This run uses the IHP SG13G2 PDK with a modified .lib file. The gates' delay, capacitance and power values were changed, so the results differ from those of the original IHP SG13G2. The other PDK files (.lef, .gds, wire RC) are unchanged.

File: src/rtl/counter_sequencer_pkg.sv
`default_nettype none
// ============================================================================
// Module   : counter_sequencer_pkg
// Purpose  : Shared definitions for the counter sequencer block: default
//            datapath widths and the sequencer state encoding.
// Contents : C_DEFAULT_WIDTH  - default counter / terminal-value width
//            C_DEFAULT_PRE_W  - default prescaler reload width
//            seq_state_e      - IDLE=0, RUN=1, PAUSE=2, DONE=3
// Revision : 1.0 - initial release
// ============================================================================
package counter_sequencer_pkg;

   localparam int unsigned C_DEFAULT_WIDTH = 8;
   localparam int unsigned C_DEFAULT_PRE_W = 4;

   typedef enum logic [1:0] {
      IDLE  = 2'd0,
      RUN   = 2'd1,
      PAUSE = 2'd2,
      DONE  = 2'd3
   } seq_state_e;

endpackage : counter_sequencer_pkg
`default_nettype wire

File: src/rtl/counter_sequencer_prescaler.sv
`default_nettype none
// ============================================================================
// Module   : seq_prescaler
// Purpose  : PRE_W-bit clock-enable prescaler. Counts enabled cycles and
//            emits a one-cycle step strobe when the count matches the reload
//            value, clearing itself on that same edge.
// Ports    : clk      - system clock
//            reset    - synchronous active-high reset
//            i_en     - advance the prescaler this cycle
//            i_clr    - force the prescaler to zero (wins over i_en)
//            i_reload - compare value (steps per count minus 1)
//            o_step   - step strobe, combinational from the current count
// Revision : 1.0 - initial release
// ============================================================================
module seq_prescaler
   import counter_sequencer_pkg::*;
#(
   parameter int unsigned PRE_W = C_DEFAULT_PRE_W
) (
   input  logic             clk,
   input  logic             reset,
   input  logic             i_en,
   input  logic             i_clr,
   input  logic [PRE_W-1:0] i_reload,
   output logic             o_step
);

   logic [PRE_W-1:0] cnt_q;
   logic [PRE_W-1:0] cnt_d;

   always_comb begin
      o_step = i_en && (cnt_q == i_reload);
      cnt_d  = cnt_q;
      if (i_clr) begin
         cnt_d = '0;
      end else if (o_step) begin
         cnt_d = '0;
      end else if (i_en) begin
         cnt_d = cnt_q + 1'b1;
      end
   end

   always_ff @(posedge clk) begin
      if (reset) begin
         cnt_q <= '0;
      end else begin
         cnt_q <= cnt_d;
      end
   end

endmodule : seq_prescaler
`default_nettype wire

File: src/rtl/counter_sequencer.sv
`default_nettype none
// ============================================================================
// Module   : counter_sequencer
// Purpose  : Programmable timer. Sequences an 8-bit event counter through
//            start / pause / stop / terminal-count expiry with optional
//            auto-reload, stepping the counter through a clock-enable
//            prescaler so slow events are counted on the system clock.
// Ports    : clk, reset            - clock, synchronous active-high reset
//            start, stop           - arm-and-start pulse, abort pulse
//            pause                 - level, freezes the run while high
//            periodic, term,
//            prescale              - run configuration, sampled at start
//            count                 - current counter value
//            busy                  - high in RUN or PAUSE
//            expire                - one-cycle pulse at terminal count
//            state                 - IDLE=0, RUN=1, PAUSE=2, DONE=3
// Revision : 1.0 - initial release
// ============================================================================
module counter_sequencer
   import counter_sequencer_pkg::*;
#(
   parameter int unsigned WIDTH = C_DEFAULT_WIDTH,
   parameter int unsigned PRE_W = C_DEFAULT_PRE_W
) (
   input  logic             clk,
   input  logic             reset,
   input  logic             start,
   input  logic             stop,
   input  logic             pause,
   input  logic             periodic,
   input  logic [WIDTH-1:0] term,
   input  logic [PRE_W-1:0] prescale,
   output logic [WIDTH-1:0] count,
   output logic             busy,
   output logic             expire,
   output logic [1:0]       state
);

   seq_state_e       state_q, state_d;
   logic [WIDTH-1:0] count_q, count_d;
   logic [WIDTH-1:0] term_q, term_d;
   logic [PRE_W-1:0] prescale_q, prescale_d;
   logic             periodic_q, periodic_d;
   logic             expire_q, expire_d;
   logic             busy_q, busy_d;

   logic             w_active;
   logic             w_pre_en;
   logic             w_pre_clr;
   logic             w_step;

   // A run is live in RUN and PAUSE. Any cycle of a live run with pause low
   // advances the prescaler, including the cycle that leaves PAUSE, so a
   // pause costs exactly as many cycles as pause was held high.
   assign w_active  = (state_q == RUN) || (state_q == PAUSE);
   assign w_pre_en  = w_active && !pause && !stop;
   assign w_pre_clr = stop || (!w_active && start);

   seq_prescaler #(
      .PRE_W (PRE_W)
   ) u_prescaler (
      .clk      (clk),
      .reset    (reset),
      .i_en     (w_pre_en),
      .i_clr    (w_pre_clr),
      .i_reload (prescale_q),
      .o_step   (w_step)
   );

   always_comb begin
      state_d    = state_q;
      count_d    = count_q;
      term_d     = term_q;
      prescale_d = prescale_q;
      periodic_d = periodic_q;
      expire_d   = 1'b0;

      if (stop) begin
         // Abort wins over a coincident terminal step: no expire pulse.
         state_d = IDLE;
         count_d = '0;
      end else if (!w_active) begin
         if (start) begin
            term_d     = term;
            prescale_d = prescale;
            periodic_d = periodic;
            count_d    = '0;
            state_d    = RUN;
         end
      end else if (pause) begin
         state_d = PAUSE;
      end else begin
         state_d = RUN;
         if (w_step) begin
            // Compare before increment so the counter never wraps past term.
            if (count_q == term_q) begin
               expire_d = 1'b1;
               if (periodic_q) begin
                  count_d = '0;
               end else begin
                  state_d = DONE;
               end
            end else begin
               count_d = count_q + 1'b1;
            end
         end
      end

      busy_d = (state_d == RUN) || (state_d == PAUSE);
   end

   always_ff @(posedge clk) begin
      if (reset) begin
         state_q    <= IDLE;
         count_q    <= '0;
         term_q     <= '0;
         prescale_q <= '0;
         periodic_q <= 1'b0;
         expire_q   <= 1'b0;
         busy_q     <= 1'b0;
      end else begin
         state_q    <= state_d;
         count_q    <= count_d;
         term_q     <= term_d;
         prescale_q <= prescale_d;
         periodic_q <= periodic_d;
         expire_q   <= expire_d;
         busy_q     <= busy_d;
      end
   end

   assign count  = count_q;
   assign busy   = busy_q;
   assign expire = expire_q;
   assign state  = state_q;

endmodule : counter_sequencer
`default_nettype wire
File: config.mk
export PLATFORM = ihp-sg13g2
export DESIGN_NAME = counter_sequencer
export DESIGN_NICKNAME = d
export VERILOG_FILES = /design/src/rtl/counter_sequencer_pkg.sv /design/src/rtl/counter_sequencer_prescaler.sv /design/src/rtl/counter_sequencer.sv
export SDC_FILE = /design/constraint.sdc
export NUM_CORES = 1
export LEC_CHECK = 0
export BUFFER_PORTS_ARGS = -buffer_cell sg13g2_buf_4
export CAP_MARGIN = 10
export CELL_PAD_IN_SITES_DETAIL_PLACEMENT = 2
export CELL_PAD_IN_SITES_GLOBAL_PLACEMENT = 2
export CORE_ASPECT_RATIO = 1.2
export CORE_MARGIN = 20
export CORE_UTILIZATION = 27
export DETAILED_ROUTE_END_ITERATION = 10
export LIB_FILES = /design/modified/sg13g2_stdcell_typ_1p20V_25C.lib
export PLACE_DENSITY_LB_ADDON = 0.1
export SLEW_MARGIN = 20
export SYNTH_ARGS = -nofsm -noshare
export SYNTH_HDL_FRONTEND = slang
export SYNTH_SLANG_ARGS = --single-unit
File: constraint.sdc
create_clock -name clk -period 1.1 [get_ports clk]
set_input_delay 0.055 -clock clk [delete_from_list [all_inputs] [get_ports clk]]
set_output_delay 0.055 -clock clk [all_outputs]
set_load 0.05 [all_outputs]
File: ihp-sg13g2_excerpts/config.mk
# Some lines of ihp-sg13g2/config.mk
# A value set with ?= is a default, which the design's own settings replace.
export DONT_USE_CELLS += \
sg13g2_lgcp_1 \
sg13g2_sighold \
sg13g2_slgcp_1 \
sg13g2_dfrbp_2
export IO_PLACER_V ?= Metal2
export IO_PLACER_H ?= Metal3
export CORE_MARGIN ?= 17.5
export PLACE_DENSITY ?= 0.65
export MIN_ROUTING_LAYER    ?= Metal2
export MAX_ROUTING_LAYER    ?= Metal5
File: ihp-sg13g2_excerpts/tech.lef
# Some lines of ihp-sg13g2/lef/sg13g2_tech.lef
LAYER Metal1
  TYPE ROUTING ;
  DIRECTION HORIZONTAL ;
  PITCH 0.42 ;
  WIDTH 0.16 ;
END Metal1
LAYER Metal2
  TYPE ROUTING ;
  DIRECTION VERTICAL ;
  PITCH 0.48 ;
  WIDTH 0.20 ;
END Metal2
LAYER Metal3
  TYPE ROUTING ;
  DIRECTION HORIZONTAL ;
  PITCH 0.42 ;
  WIDTH 0.20 ;
END Metal3
LAYER Metal4
  TYPE ROUTING ;
  DIRECTION VERTICAL ;
  PITCH 0.48 ;
  WIDTH 0.20 ;
END Metal4
LAYER Metal5
  TYPE ROUTING ;
  DIRECTION HORIZONTAL ;
  PITCH 0.42 ;
  WIDTH 0.20 ;
END Metal5
# Some lines of ihp-sg13g2/lef/sg13g2_stdcell.lef
SITE CoreSite
  CLASS CORE ;
  SIZE 0.48 BY 3.78 ;
END CoreSite
File: ihp-sg13g2_excerpts/setRC.tcl
# Some lines of ihp-sg13g2/setRC.tcl
# Resistance in kohm and capacitance in pF, per um of wire. Final timing uses extracted values instead.
set_layer_rc -layer Metal2 -resistance 2.53519E-03 -capacitance 1.69121E-04
set_layer_rc -layer Metal3 -resistance 1.54329E-03 -capacitance 1.82832E-04
set_layer_rc -layer Metal4 -resistance 6.31424E-04 -capacitance 1.66454E-04
set_layer_rc -layer Metal5 -resistance 6.84051E-04 -capacitance 8.57431E-05
set_wire_rc -signal -resistance 2.07259E-03 -capacitance 1.73072E-04
set_wire_rc -clock -resistance 2.48603E-03 -capacitance 1.44812E-04
File: ihp-sg13g2_excerpts/modified/cells.lib
/* Modified .lib (not the original IHP SG13G2 values) */
/* An excerpt, not the whole library; the values are the modified ones that the flow read. Cells:
   for some kinds of gate, the type with the most total area after synthesis (run 1). It also covers
   part of the worst setup path after layout (run 1). Delay tables are given for some arcs of that
   path, cut to the rows and columns near its slews and loads. Where several tables fit an arc's
   edges, the slowest sets its delay; tables that set no delay on this path are left out. The other
   tables are samples, cut to their first index points. Everything else is left out. */
/* /design/modified/sg13g2_stdcell_typ_1p20V_25C.lib (modified) */
library (sg13g2_stdcell_typ_1p20V_25C) {
  delay_model : table_lookup;
  capacitive_load_unit (1,pf);
  leakage_power_unit : "1pW";
  time_unit : "1ns";
  voltage_unit : "1V";
  nom_voltage : 1.2;
  power_lut_template (POWER_7x7ds1) {
    variable_1 : input_transition_time;
    variable_2 : total_output_net_capacitance;
  }
  lu_table_template (TIMING_DELAY_7x7ds1) {
    variable_1 : input_net_transition;
    variable_2 : total_output_net_capacitance;
  }
  power_lut_template (passive_POWER_7x1ds1) {
    variable_1 : input_transition_time;
  }
  cell (sg13g2_a21oi_1) {
    area : 9.072;
    cell_leakage_power : 85.8578;
    pin (Y) {
      direction : "output";
      function : "!((A1*A2)+B1)";
      timing () {
        related_pin : "A1";
        timing_sense : negative_unate;
        timing_type : combinational;
        cell_rise (TIMING_DELAY_7x7ds1) {
          index_1 ("0.0186, 0.0966, 0.174");
          index_2 ("0.001, 0.0234");
          values ( \
            "0.0455029, 0.173342", \
            "0.0704684, 0.204827", \
            "0.0841345, 0.231298" \
          );
        }
      }
      internal_power () {
        related_pin : "B1";
        rise_power (POWER_7x7ds1) {
          index_1 ("0.0186, 0.0966, 0.174");
          index_2 ("0.001, 0.0234");
          values ( \
            "0.00257959, 0.00309428", \
            "0.00251122, 0.00280801", \
            "0.00268836, 0.00271996" \
          );
        }
      }
    }
    pin (A1) {
      direction : "input";
      capacitance : 0.00235086;
    }
    pin (A2) {
      direction : "input";
      capacitance : 0.0023786;
    }
    pin (B1) {
      direction : "input";
      capacitance : 0.00224507;
    }
  }
  cell (sg13g2_and4_1) {
    area : 14.5152;
    cell_leakage_power : 69.8781;
    pin (X) {
      direction : "output";
      function : "(A*B*C*D)";
      timing () {
        related_pin : "A";
        timing_sense : positive_unate;
        timing_type : combinational;
        cell_rise (TIMING_DELAY_7x7ds1) {
          index_1 ("0.0186, 0.0966");
          index_2 ("0.001, 0.0234");
          values ( \
            "0.14678, 0.253678", \
            "0.185579, 0.293363" \
          );
        }
      }
    }
    pin (A) {
      direction : "input";
      capacitance : 0.00191951;
    }
    pin (B) {
      direction : "input";
      capacitance : 0.00202159;
    }
    pin (C) {
      direction : "input";
      capacitance : 0.00201786;
    }
    pin (D) {
      direction : "input";
      capacitance : 0.00202431;
    }
  }
  cell (sg13g2_buf_1) {
    area : 7.2576;
    cell_leakage_power : 54.0553;
    pin (X) {
      direction : "output";
      function : "A";
      timing () {
        related_pin : "A";
        timing_sense : positive_unate;
        timing_type : combinational;
        cell_fall (TIMING_DELAY_7x7ds1) {
          index_1 ("0.0186, 0.0966, 0.174");
          index_2 ("0.001, 0.0234");
          values ( \
            "0.0405777, 0.0830761", \
            "0.0658206, 0.109445", \
            "0.0811742, 0.125867" \
          );
        }
      }
    }
    pin (A) {
      direction : "input";
      capacitance : 0.00210495;
    }
  }
  cell (sg13g2_buf_2) {
    area : 9.072;
    pin (X) {
      direction : "output";
      function : "A";
      timing () {
        related_pin : "A";
        timing_sense : positive_unate;
        timing_type : combinational;
        cell_rise (TIMING_DELAY_7x7ds1) {
          index_1 ("0.0186, 0.0966");
          index_2 ("0.001, 0.0468");
          values ( \
            "0.0431726, 0.0971755", \
            "0.0720015, 0.126837" \
          );
        }
      }
    }
    pin (A) {
      direction : "input";
      capacitance : 0.00243591;
    }
  }
  cell (sg13g2_dfrbpq_1) {
    area : 48.9888;
    cell_leakage_power : 301.204;
    pin (Q) {
      direction : "output";
      function : "IQ";
    }
    pin (CLK) {
      direction : "input";
      capacitance : 0.00282507;
      internal_power () {
        rise_power (passive_POWER_7x1ds1) {
          index_1 ("0.0186, 0.0966, 0.174");
          values ( \
            "0.0127038, 0.0122596, 0.0122899" \
          );
        }
      }
    }
    pin (D) {
      direction : "input";
      capacitance : 0.00144801;
    }
    pin (RESET_B) {
      direction : "input";
      capacitance : 0.00518839;
    }
    ff (IQ,IQN) {
      clear : "RESET_B'";
      clocked_on : "CLK";
      next_state : "D";
    }
  }
  cell (sg13g2_dfrbpq_2) {
    area : 50.8032;
    pin (Q) {
      direction : "output";
      function : "IQ";
      timing () {
        related_pin : "CLK";
        timing_sense : non_unate;
        timing_type : rising_edge;
        cell_rise (TIMING_DELAY_7x7ds1) {
          index_1 ("0.0186, 0.0966");
          index_2 ("0.001, 0.0468");
          values ( \
            "0.212698, 0.303841", \
            "0.260386, 0.351517" \
          );
        }
      }
    }
    pin (CLK) {
      direction : "input";
      capacitance : 0.00283464;
    }
    pin (D) {
      direction : "input";
      capacitance : 0.00145175;
    }
    pin (RESET_B) {
      direction : "input";
      capacitance : 0.00523333;
    }
    ff (IQ,IQN) {
      clear : "RESET_B'";
      clocked_on : "CLK";
      next_state : "D";
    }
  }
  cell (sg13g2_inv_1) {
    area : 5.4432;
    cell_leakage_power : 54.8128;
    pin (Y) {
      direction : "output";
      function : "!(A)";
      timing () {
        related_pin : "A";
        timing_sense : negative_unate;
        timing_type : combinational;
        cell_rise (TIMING_DELAY_7x7ds1) {
          index_1 ("0.0186, 0.0966, 0.174");
          index_2 ("0.001, 0.0234");
          values ( \
            "0.0267341, 0.110366", \
            "0.0517834, 0.165593", \
            "0.0642971, 0.209339" \
          );
        }
      }
    }
    pin (A) {
      direction : "input";
      capacitance : 0.00223661;
    }
  }
  cell (sg13g2_nand2_1) {
    area : 7.2576;
    cell_leakage_power : 37.373;
    pin (Y) {
      direction : "output";
      function : "!(A*B)";
      internal_power () {
        related_pin : "B";
        rise_power (POWER_7x7ds1) {
          index_1 ("0.0186, 0.0966");
          index_2 ("0.001, 0.0234, 0.039");
          values ( \
            "0.00241687, 0.00259967, 0.00256909", \
            "0.00222786, 0.00243101, 0.00243744" \
          );
        }
      }
    }
    pin (A) {
      direction : "input";
      capacitance : 0.00222217;
    }
    pin (B) {
      direction : "input";
      capacitance : 0.00229315;
    }
  }
  cell (sg13g2_nand3_1) {
    area : 9.072;
    pin (Y) {
      direction : "output";
      function : "!(A*B*C)";
      timing () {
        related_pin : "C";
        timing_sense : negative_unate;
        timing_type : combinational;
        cell_fall (TIMING_DELAY_7x7ds1) {
          index_1 ("0.0186, 0.0966");
          index_2 ("0.001, 0.0234, 0.039");
          values ( \
            "0.0680098, 0.22909, 0.339677", \
            "0.0986426, 0.266278, 0.377457" \
          );
        }
      }
    }
    pin (A) {
      direction : "input";
      capacitance : 0.00221742;
    }
    pin (B) {
      direction : "input";
      capacitance : 0.00231731;
    }
    pin (C) {
      direction : "input";
      capacitance : 0.00229396;
    }
  }
  cell (sg13g2_nor2_1) {
    area : 7.2576;
    cell_leakage_power : 52.2418;
    pin (Y) {
      direction : "output";
      function : "!(A+B)";
    }
    pin (A) {
      direction : "input";
      capacitance : 0.0022197;
    }
    pin (B) {
      direction : "input";
      capacitance : 0.00213091;
    }
  }
  cell (sg13g2_nor2_2) {
    area : 10.8864;
    pin (Y) {
      direction : "output";
      function : "!(A+B)";
      timing () {
        related_pin : "B";
        timing_sense : negative_unate;
        timing_type : combinational;
        cell_rise (TIMING_DELAY_7x7ds1) {
          index_1 ("0.0186, 0.0966");
          index_2 ("0.001, 0.0234");
          values ( \
            "0.0366519, 0.117194", \
            "0.0608702, 0.157226" \
          );
        }
      }
    }
    pin (A) {
      direction : "input";
      capacitance : 0.00423642;
    }
    pin (B) {
      direction : "input";
      capacitance : 0.00409115;
    }
  }
  cell (sg13g2_o21ai_1) {
    area : 9.072;
    cell_leakage_power : 101.312;
    pin (Y) {
      direction : "output";
      function : "!((A1+A2)*B1)";
      timing () {
        related_pin : "B1";
        timing_sense : negative_unate;
        timing_type : combinational;
        when : "(!A1 * A2)";
        cell_rise (TIMING_DELAY_7x7ds1) {
          index_1 ("0.0186, 0.0966");
          index_2 ("0.001, 0.0234, 0.039");
          values ( \
            "0.0188721, 0.0747814, 0.112429", \
            "0.0359942, 0.106024, 0.14449" \
          );
        }
      }
    }
    pin (A1) {
      direction : "input";
      capacitance : 0.00296696;
    }
    pin (A2) {
      direction : "input";
      capacitance : 0.00293973;
    }
    pin (B1) {
      direction : "input";
      capacitance : 0.00282447;
    }
  }
  cell (sg13g2_or4_1) {
    area : 14.5152;
    cell_leakage_power : 81.9119;
    pin (X) {
      direction : "output";
      function : "(A+B+C+D)";
      timing () {
        related_pin : "D";
        timing_sense : positive_unate;
        timing_type : combinational;
        cell_fall (TIMING_DELAY_7x7ds1) {
          index_1 ("0.0186, 0.0966, 0.174");
          index_2 ("0.001, 0.0234");
          values ( \
            "0.122424, 0.197872", \
            "0.144921, 0.220677", \
            "0.165777, 0.24188" \
          );
        }
      }
    }
    pin (A) {
      direction : "input";
      capacitance : 0.002769;
    }
    pin (B) {
      direction : "input";
      capacitance : 0.00267195;
    }
    pin (C) {
      direction : "input";
      capacitance : 0.0026369;
    }
    pin (D) {
      direction : "input";
      capacitance : 0.00254905;
    }
  }
  cell (sg13g2_tiehi) {
    area : 7.2576;
    cell_leakage_power : 25.5491;
    pin (L_HI) {
      direction : "output";
      function : "1";
    }
  }
  cell (sg13g2_xnor2_1) {
    area : 14.5152;
    cell_leakage_power : 138.285;
    pin (Y) {
      direction : "output";
      function : "!(A^B)";
      timing () {
        related_pin : "A";
        timing_sense : non_unate;
        timing_type : combinational;
        cell_rise (TIMING_DELAY_7x7ds1) {
          index_1 ("0.0186, 0.0966, 0.174");
          index_2 ("0.001, 0.0234, 0.039");
          values ( \
            "0.0516763, 0.177094, 0.26253", \
            "0.0778409, 0.207654, 0.293435", \
            "0.0940948, 0.234049, 0.320571" \
          );
        }
      }
    }
    pin (A) {
      direction : "input";
      capacitance : 0.0047223;
    }
    pin (B) {
      direction : "input";
      capacitance : 0.00427418;
    }
  }
}
# results with the modified .lib
Yosys cells after proc, flatten, opt, wreduce, memory -nomap -nowiden
Cells that the tools add are included.
{ "word_totals": {"register_bits": 29, "in_bits": 18, "out_inout_bits": 12, "word_cells": 52} }
{ "classes": {"n_addsub": 2, "eq_ne": 9, "n_mux": 14, "n_bitwise": 3, "reduce_logical": 16} }
{ "op_table": {"columns": ["op", "n"], "rows": [
  ["8-bit 2-to-1 mux", 6],
  ["2-bit 2-to-1 mux", 7],
  ["8-bit by 1-bit adder with 8-bit output, second input constant", 1],
  ["8-bit equality test", 1],
  ["5-bit OR reduction", 1],
  ["4-bit by 1-bit adder with 4-bit output, second input constant", 1],
  ["2-bit by 1-bit equality test with 1-bit output, second input constant", 2],
  ["2-bit equality test, second input constant", 2],
  ["4-bit equality test", 1],
  ["1-bit logical AND", 4],
  ["4-bit AND reduction", 1],
  ["1-bit zero test", 3],
  ["1-bit logical OR", 3],
  ["3-bit != test, second input constant", 1],
  ["1-bit inverter", 3],
  ["3-bit AND reduction", 1],
  ["3-bit OR reduction", 1],
  ["2-bit by 1-bit != test with 1-bit output, second input constant", 1],
  ["2-bit != test, second input constant", 1],
  ["2-bit nonzero test", 1],
  ["2-bit OR reduction", 1],
  ["1-bit 2-to-1 mux", 1]
]} }

Depth between registers and ports, before layout
Gate-level depths: netlist (run 1).
{ "logic_depth": {"depth_word": 11, "ltp_mapped": 6, "ltp_nobuf": 5} }

Cells and area by module
From an unflattened synthesis (run 1), not the netlist that was laid out.
{ "unflattened": {"cells_unflattened": 184, "area_unflattened_um2": 2846.6} }
{ "by_module_without_submodules": {"columns": ["mod", "instances", "cells_each", "area_each_um2", "seq_area_each_um2"], "rows": [
  ["counter_sequencer", 1, 157, 2407.5, 1224.7],
  ["seq_prescaler", 1, 27, 439.1, 196.0]
]} }

Worst setup path before layout (run 1)
Ideal clock, no wire load.
{ "synth_path": {"path_kind": "flip-flop to flip-flop", "from": "reg state_q[0], in the netlist state[0]", "to": "reg busy_q, in the netlist busy", "setup_time_ns": 0.151, "arrival_ns": 1.265, "t_required_ns": 0.949, "slack_ns": -0.315, "path_stages_with_launch": 6, "path_buffers": 0, "period_less_slack_ns": 1.415, "cell_sequence": "dfrbpq_1 xnor2_1 nor3_2 nand2_2 or4_1 and2_1"} }
{ "synth_via": {"elab_chain_cells": 11, "elab_cells_between_ends": 14, "cone_classes": "eq/ne (4); mux (5); reduce/logical (5)"} }
{ "synth_rtl": {"columns": ["element", "line_no", "text"], "rows": [
  ["start, declared", "counter_sequencer.sv:39", "seq_state_e state_q, state_d;"],
  ["start signal, assigned", "counter_sequencer.sv:122", "state_q <= state_d;"],
  ["2-bit by 1-bit equality test with 1-bit output or 2-bit equality test (tied branches)", "counter_sequencer.sv:55", "assign w_active = (state_q == RUN) || (state_q == PAUSE);"],
  ["1-bit logical OR", "counter_sequencer.sv:55", null],
  ["1-bit logical AND (2 in a row)", "counter_sequencer.sv:56", "assign w_pre_en = w_active && !pause && !stop;"],
  ["1-bit logical AND", "counter_sequencer_prescaler.sv:32", "o_step = i_en && (cnt_q == i_reload);"],
  ["2-bit 2-to-1 mux", "counter_sequencer.sv:94", "if (w_step) begin"],
  ["2-bit 2-to-1 mux", "counter_sequencer.sv:90", "end else if (pause) begin"],
  ["2-bit 2-to-1 mux *", "counter_sequencer.sv:82", "end else if (!w_active) begin"],
  ["2-bit 2-to-1 mux *", "counter_sequencer.sv:78", "if (stop) begin"],
  ["2-bit by 1-bit equality test with 1-bit output or 2-bit equality test (tied branches)", "counter_sequencer.sv:109", "busy_d = (state_d == RUN) || (state_d == PAUSE);"],
  ["1-bit logical OR *", "counter_sequencer.sv:109", null],
  ["end signal, assigned", "counter_sequencer.sv:128", "busy_q <= busy_d;"],
  ["end, declared", "counter_sequencer.sv:45", "logic busy_q, busy_d;"]
]} }
Every way passes the cells marked *; elsewhere a longest branch is shown, timed or not.
A chain may end at the register's enable or synchronous reset.

Final worst setup path (run 1)
{ "layout_path": {"from": "reg count_q[0], in the netlist count[0]", "to": "reg count_q[7], in the netlist count[7]"} }
{ "layout_via": {"elab_chain_cells": 5, "elab_cells_between_ends": 8, "cone_classes": "add/sub (1); eq/ne (2); mux (4); reduce/logical (1)"} }
{ "layout_rtl": {"columns": ["element", "line_no", "text"], "rows": [
  ["start, declared", "counter_sequencer.sv:40", "logic [WIDTH-1:0] count_q, count_d;"],
  ["start signal, assigned", "counter_sequencer.sv:123", "count_q <= count_d;"],
  ["8-bit by 1-bit adder with 8-bit output or 8-bit equality test (tied branches)", "counter_sequencer.sv:104, counter_sequencer.sv:96", null],
  ["8-bit 2-to-1 mux", "counter_sequencer.sv:96", "if (count_q == term_q) begin"],
  ["8-bit 2-to-1 mux", "counter_sequencer.sv:94", null],
  ["8-bit 2-to-1 mux", "counter_sequencer.sv:90", null],
  ["8-bit 2-to-1 mux", "counter_sequencer.sv:82", null]
]} }
Parallel ways exist; a longest one is shown, timed or not. The select of a mux whose other input is x is not followed.

Use of the excerpt's cells after synthesis (run 1)
{ "synth_cell_usage": {"columns": ["cell_type", "n", "area_um2"], "rows": [
  ["dfrbpq_1", 29, 1420.7],
  ["nand2_1", 32, 232.2],
  ["a21oi_1", 20, 181.4],
  ["xnor2_1", 10, 145.2],
  ["or4_1", 8, 116.1],
  ["o21ai_1", 10, 90.7],
  ["nor2_1", 11, 79.8],
  ["inv_1", 10, 54.4],
  ["and4_1", 2, 29.0],
  ["buf_1", 4, 29.0],
  ["nand3_1", 3, 27.2],
  ["tiehi", 1, 7.3],
  ["other types (11)", 31, 397.4],
  ["total", 171, 2810.5]
]} }

Cell delays on the worst setup path of the routed design (run 1)
With extracted wires. A load is pins plus wire; the timer also models wire resistance, so a delay can differ from the table's value at that load.
{ "layout_path_start": {"path_kind": "flip-flop to flip-flop", "launch_clk_at_ns": 0.1668} }
{ "layout_arcs": {"columns": ["cell_type", "pins", "edge_in_out", "input_wire_delay_ns", "input_transition_ns", "fanout", "load_cap_pF", "arc_delay_ns"], "rows": [
  ["dfrbpq_2", "CLK->Q", "rise->rise", 0.0000, 0.0321, 2, 0.0094, 0.2376],
  ["buf_2", "A->X", "rise->rise", 0.0000, 0.0428, 2, 0.0100, 0.0627],
  ["nand3_1", "C->Y", "rise->fall", 0.0002, 0.0248, 1, 0.0058, 0.1051],
  ["buf_2", "A->X", "fall->fall", 0.0001, 0.0882, 2, 0.0090, 0.0803],
  ["nor2_2", "B->Y", "fall->rise", 0.0001, 0.0220, 2, 0.0068, 0.0588],
  ["buf_1", "A->X", "rise->rise", 0.0000, 0.0552, 1, 0.0046, 0.0584],
  ["nand4_1", "D->Y", "rise->fall", 0.0000, 0.0226, 2, 0.0079, 0.1656],
  ["buf_1", "A->X", "fall->fall", 0.0000, 0.1553, 1, 0.0066, 0.0885],
  ["or4_1", "D->X", "fall->fall", 0.0001, 0.0260, 1, 0.0040, 0.1345],
  ["o21ai_1", "B1->Y", "fall->rise", 0.0000, 0.0386, 1, 0.0018, 0.0255]
]} }
{ "layout_path_end": {"arrival_ns": 1.1844, "t_required_ns": 1.1167, "slack_ns": -0.0677} }

# results with the modified .lib
==> results of run 1 <==
## synth_stat cells
cell      instances  area share (%)
a21o_1            2            0.90
nand3_1           3            0.97
xor2_1            7             3.6
nor4_2            1            0.77
nor3_2            1            0.58
nand2_2           1            0.39
a221oi_1          7             3.6
or4_1             8             4.1
tiehi             1            0.26
dfrbpq_1         29              51
nor2_1           11             2.8
inv_1            10             1.9
nand2b_1          1            0.32
buf_1             4             1.0
xnor2_1          10             5.2
and2_1            1            0.32
a21oi_1          20             6.5
or2_1             4             1.3
and4_1            2             1.0
nand4_1           5             1.9
nand2_1          32             8.3
nor4_1            1            0.39
o21ai_1          10             3.2
## through the flow
step                      util [%]  TNS (ns)  hold WS, ns
after floorplan                  -     -1.48        0.117
after global placement        38.4   -0.0887        0.197
after CTS                     41.5    -0.158       0.0216
final                         43.7    -0.362       0.0262
after global routing          43.7     -1.23       0.0170
after detailed placement      38.4    -0.478        0.202
## report_power, final
part / switching [W] / total [W] / internal [W]
Combinational: 0.000123 / 0.000261 / 0.000138
Clock: 0.000297 / 0.000722 / 0.000425
Sequential: 0.00000908 / 0.00169 / 0.00168
## final timing paths
path                              start                         end  slack (ns)
max               count[0]$_SDFFE_PP0P_       count[7]$_SDFFE_PP0P_       -0.07
min                               reset  prescale_q[1]$_SDFFE_PP0P_        0.03
max reg2reg       count[0]$_SDFFE_PP0P_       count[7]$_SDFFE_PP0P_       -0.07
min reg2reg  prescale_q[1]$_SDFFE_PP0P_  prescale_q[1]$_SDFFE_PP0P_        0.36
## critical path: stages (launching register included)
cell	delay, ns
dfrbpq_2	0.24
buf_2	0.06
nand3_1	0.11
buf_2	0.08
nor2_2	0.06
buf_1	0.06
nand4_1	0.17
buf_1	0.09
or4_1	0.13
o21ai_1	0.03
## state kept, by name, summed over array words and instances, names as in the netlist
name / count
count: 8
busy: 1
periodic_q: 1
prescale_q: 4
state: 2
term_q: 8
u_prescaler.cnt_q: 4
expire: 1
## metal layers
metal | GRT usage [%] | wire, µm
Metal2 | 13.9 | 4500
Metal3 | 7.27 | 2870
Metal4 | 0.159 | 118
Metal5 | 0 | 0
## what timing repair did
item,in CTS,in global routing
setup buffers,13,14
cloned,0,0
hold buffers,0,0
gates resized for setup,6,21
pin swaps,17,25
endpoints found under the setup margin,12,23
## cell families after synthesis
| logic type | after synthesis |
|---|---|
| simple gates | 71 |
| flops | 29 |
| buf+inv | 14 |
| other cells | 1 |
| compound gates | 39 |
| xor+xnor | 17 |
## layout make-up
type	instances	area, µm²
fill	679	5520
tie	29	210
timing repair buffer	95	1000
inverter	10	56.2
multi-input combinational	127	1370
sequential	29	1440
clock buffer	16	203
==> metrics.md, run 1 <==
| Metric | Value |
|---|---|
| PD cells | 625 nW/µm² |
| Hold depth | 2 |
| Fraction of the yosys area taken by sequential cells | approximately 51% |
| Total CTS buffers | 9 |
| Aggregate global-route resource usage | 5.13% |
| Final ANT Viol Nets | 0 |
| DP Area | 3760 µm² |
| Status | complete, but fails checks |
| PortBufs | 29 |
| Setup WS pre-CTS | -0.0731 ns |
| Layout Nets | 319 |
| R2R cell count | 9 |
| Crit path max fanout | 2 |
| Fin area | about 4300 µm² |
| Initial core utilization | 28.7% |
| 1st-iter DRT viols | 102 |
| Die width | around 130 µm |
| DPL Wire Length | 5640 µm |
| Max-slew violation count | 0 |
| CTS max path bufs | 2 |
| Via/cell ratio | 5.33 |
| Mux contribution to synthesized area | 0% |
| Final hold vios | 0 |
| Post-layout min period | 1.17 ns |
| Slew @ Worst Pin | 0.157 ns |
| Most frequent cells in the layout | buf_1 (52), buf_4 (43), nand2_1 (29), tiehi (29) |
| Num rows | 28 |
| Remaining DRCs | 0 |
| Share of cells above drive strength 1 | slightly below 30% |
| Reg clk slew, reported paths | 0.03 ns |
| First-pass GRT wire length | approximately 11000 µm |
| Mean Syn Cell Area | ~16 µm² |
| CP Capture Type | register |
| Pre-Repair DR Iteration Count | 4 |
| Min-delay worst type | in -> reg |
| Final WS setup | -0.0677 ns |
| Data required, critical path | 1.12 ns |
| Clk root buf | buf_4 |
| Largest net degree at the start of global routing | 9 |
| Most common cell after layout, fill and taps aside | buf_1 |
| Placer congestion estimate | slightly below 0.5 |
| Max-fanout violation count | 0 |
| Worst skew pair latency | 0.17 ns |
| Unrepaired setup endpoints after global routing | yes |
| Mapped Cells | 171 |
| Yosys cell types | 23 |
| CTS tree | done |
| Layout area overhead | 52.3% |
| YS warnings | 1 |
| WS Path Type | reg -> reg |
| Max Cap Violations | 0 |
| Vias in the first global route | 1750 |
| Synthesized cell area | 2810 µm² |
| Main combinational cell family by area after synthesis | simple AND/OR/NAND/NOR gates |
| Die extent in y | around 150 µm |
| Die area | 20200 µm² |
| Tap cell count | 0 |
| Violated checks | negative setup slack |
| Final setup fails | 9 |
| Peak supply drop | 0.00808 V |
| H-tree levels | 3 |
| Total Power | 0.00267 W |
| Finished Layout Cells | between 300 and 400 |
| I/O pins | 30 |
| CP arrival | 1.18 ns |
| ANT cells | 0 |
| Routed WL per cell | ~24 µm |
| Simple-gate share of the synthesized area | 23.2% |
| Gr ovfl total | 0 |
| Compound-Gate Fraction of Synth Area | 14.2% |
| Post-synthesis xor/xnor area fraction | 8.78% |
| Vias | ~1600 |
| Max-slew headroom | 93.7% |
| Max Fclk | 0.856 GHz |
| Crit share post-route | 106% |
| Initial antenna violation count | 0 |
| Placed Cells | about 270 |
| Core ar. | 9810 µm² |
| CTS sink count | 29 |
| Number of synthesized register bits | 29 |
| Setup Skew | 0.00462 ns |
| Startpoint types | register |
| P_leak | 165 nW |
| DRT Wirelength | about 7500 µm |
Note: power is estimated with default switching activity, not from simulation.
==> run 2, diff against run 1 <==
--- a/config.mk
+++ b/config.mk
@@ -9,7 +9,7 @@
 export CAP_MARGIN = 10
 export CELL_PAD_IN_SITES_DETAIL_PLACEMENT = 2
 export CELL_PAD_IN_SITES_GLOBAL_PLACEMENT = 2
-export CORE_ASPECT_RATIO = 1.2
+export CORE_ASPECT_RATIO = 0.5
 export CORE_MARGIN = 20
 export CORE_UTILIZATION = 27
 export DETAILED_ROUTE_END_ITERATION = 10
# results with the modified .lib
==> run 2 against run 1 <==
Against the previous run:
- the flow still finishes with violations (negative setup slack)
- design area is 0.64% lower
- count of clock-buffer cells in the layout stayed put
- power is 12% higher
- sequential power hardly changed
- non-clock buffer count is 8 lower
- largest cell class unchanged
- highest routed layer unchanged
==> metrics.md, run 2 (same netlist as run 1, synthesis figures left out) <==
| Metric | Value |
|---|---|
| Metal3 routed WL | 3450 µm (+20%) |
| Routed WL per cell | 25.5 µm (+4.1%) |
| FF/Latch Area | 1450 µm² (+0.25%) |
| Tap cell count | 0 (unchanged) |
| DRT Wirelength | 7590 µm (+1.4%) |
| P_leak | 167 nW (+1.5%) |
| Num rows | 18 (-36%) |
| Largest net degree at the start of global routing | 9 (unchanged) |
| Total CTS buffers | 9 (unchanged) |
| Core ar. | 9800 µm² (about the same) |
| Die width | 184 µm (+38%) |
| Max Cap Violations | 0 (unchanged) |
| Metal2 GRT Util | 12.4% (-1.5 points) |
| Multi-input gate area | 1340 µm² (-1.6%) |
| Peak supply drop | 0.00567 V (-30%) |
| PortBufs | 29 (unchanged) |
| Gr ovfl total | 0 (unchanged) |
| Via/cell ratio | 5.26 (-1.5%) |
| Unrepaired setup endpoints after global routing | yes |
| Metal3 Use GR | 8.85% (+1.6 points) |
| DR WL Metal4 | 67 µm (-43%) |
| Initial core utilization | 28.7% (about the same) |
| Worst skew pair latency | 0.12 ns (-0.05 ns) |
| ANT cells | 0 (unchanged) |
| Wire length on Metal2 | 4080 µm (-9.5%) |
| Pre-Repair DR Iteration Count | 4 (unchanged) |
| Setup_tns | -0.271 ns (+0.0909 ns) |
| FF-to-FF Start | count[4]$_SDFFE_PP0P_ |
| Startpoint types | register |
| DP Area | 3770 µm² (+0.24%) |
| Crit share post-route | 107% (+1.1 points) |
| Die extent in y | 112 µm (-26%) |
| Die area | 20700 µm² (+2.3%) |
| Setup Skew | 0.00147 ns (-0.00315 ns) |
| DPL Wire Length | 5780 µm (+2.5%) |
| Max-slew headroom | 94.1% (+0.33 points) |
| R2r endpoint | count[2]$_SDFFE_PP0P_ |
| H-tree levels | 3 (unchanged) |
| First-pass GRT wire length | 11700 µm (+4.4%) |
| Final ANT Viol Nets | 0 (unchanged) |
| CP arrival | 1.12 ns (-0.06 ns) |
| 1st-iter DRT viols | 99 (-2.9%) |
| WS Path Type | reg -> reg |
| Slew @ Worst Pin | 0.149 ns (-0.00831 ns) |
| Placed Cells | 265 (unchanged) |
| I/O pins | 30 (unchanged) |
| Most frequent cells in the layout | buf_1 (45), buf_4 (34), nand2_1 (30), tiehi (29), a21oi_1 (17) |
| Aggregate global-route resource usage | 5.20% (+0.070 points) |
| Post-CTS Hold Fix Bufs | 0 (unchanged) |
| Min-delay worst type | in -> reg |
| Min-delay src | reset |
| R2R cell count | 8 (-1) |
| GRT Metal4 Usage | 0% (-0.16 points) |
| Final WS setup | -0.0793 ns (-0.0116 ns) |
| Data required, critical path | 1.04 ns (-0.08 ns) |
| Max-slew violation count | 0 (unchanged) |
| Layout Nets | 311 (-2.5%) |
| Placer congestion estimate | 0.488 (-0.51%) |
| Post-layout min period | 1.18 ns (+0.0116 ns) |
| Share of cells above drive strength 1 | 28.5% (-0.89 points) |
| CTS tree | done |
| Clk root buf | buf_8 |
| Final-layout fill cell count | 661 (-2.7%) |
| Fin area | 4250 µm² (-0.64%) |
| Vias in the first global route | 1746 (-0.23%) |
| Layout area overhead | 51.3% |
| Reg-to-reg slack, setup | -0.08 ns (about the same) |
| Violated checks | negative setup slack |
| Finished Layout Cells | 298 (-2.6%) |
| Reg clk slew, reported paths | 0.02 ns (about the same) |
| CTS max path bufs | 2 (unchanged) |
| Crit path max fanout | 8 (+6) |
| CP Capture Type | register |
| Vias | 1566 (-4.0%) |
| Hold EP | term_q[3]$_SDFFE_PP0P_ |
| Status | complete, but fails checks |
| CTS sink count | 29 (unchanged) |
| PD cells | 704 nW/µm² (+13%) |
| Remaining DRCs | 0 (unchanged) |
| Hold depth | 2 (unchanged) |
| Final hold vios | 0 (unchanged) |
| Busiest grt layer | Metal2 |
| Final setup fails | 8 (-1) |
| Max Fclk | 0.848 GHz (-0.99%) |
| Worst setup path start | count[4]$_SDFFE_PP0P_ |
| Initial antenna violation count | 0 (unchanged) |
| Max-fanout violation count | 0 (unchanged) |
| Most common cell after layout, fill and taps aside | buf_1 |
==> run 2: cell count changes in the layout (fill, tap and decap cells not counted), sizes merged <==
cell,before,now
buf,111,103
==> run 2: how the worst max path moves through the flow <==
| stage | endpoint | cells after the start |
|---|---|---|
| 2_1_floorplan | busy$_SDFF_PP0_ | 5 |
| 3_5_place_dp | expire$_SDFF_PP0_ | 4 |
| 4_1_cts | count[2]$_SDFFE_PP0P_ | 6 |
| 5_1_grt | count[2]$_SDFFE_PP0P_ | 8 |
| 3_3_place_gp | expire$_SDFF_PP0_ | 4 |
| 6_report | count[2]$_SDFFE_PP0P_ | 8 |
==> run 2: per-stage QoR <==
| stage | utilization (%) | hold slack, ns | worst slack [ns] | total power (W) |
|---|---|---|---|---|
| CTS | 42.3 | 0.0681 | -0.0538 | 0.00299 |
| global route | 43.4 | 0.0722 | -0.179 | 0.00310 |
| finish | 43.4 | 0.0734 | -0.0793 | 0.00299 |
| detailed placement | 38.5 | 0.207 | -0.119 | 0.00191 |
| global placement | 38.5 | 0.202 | -0.107 | 0.00191 |
| floorplan | - | 0.117 | -0.156 | 0.00181 |
==> run 2: where the power goes <==
part	total (W)	internal (W)	switching, W
sequential	0.00170	0.00169	0.00000973
clock	0.00104	0.000688	0.000349
combinational	0.000260	0.000138	0.000122
total	0.00299	0.00251	0.000480
==> run 2: layout make-up <==
cell class / count / share of cell area [%]
repair buffers: 87 / 21.7
clock buffers: 16 / 6.44
tie cells: 29 / 4.95
inverters: 10 / 1.28
flip-flops and latches: 29 / 34.0
multi-input cells: 127 / 31.6
==> run 2: timing repair <==
item	in CTS	in global routing
resized for setup	9	12
setup endpoints to repair	15	22
pin swaps	15	25
endpoints found under the hold margin	0	0
setup buffers	10	8
==> run 2: critical path: stages, from the launching register on <==
cell	delay [ns]
dfrbpq_2	0.25
xnor2_1	0.11
buf_1	0.07
nand4_1	0.14
buf_2	0.09
nor2_2	0.07
buf_8	0.07
a221oi_1	0.07
o21ai_1	0.13
==> run 2: routing by layer <==
layer | share of wire (%) | vias up
Metal2 | 54 | 701
Metal4 | 0.88 | 0
Metal1 | - | 849
Metal3 | 45 | 16
Metal5 | 0 | -
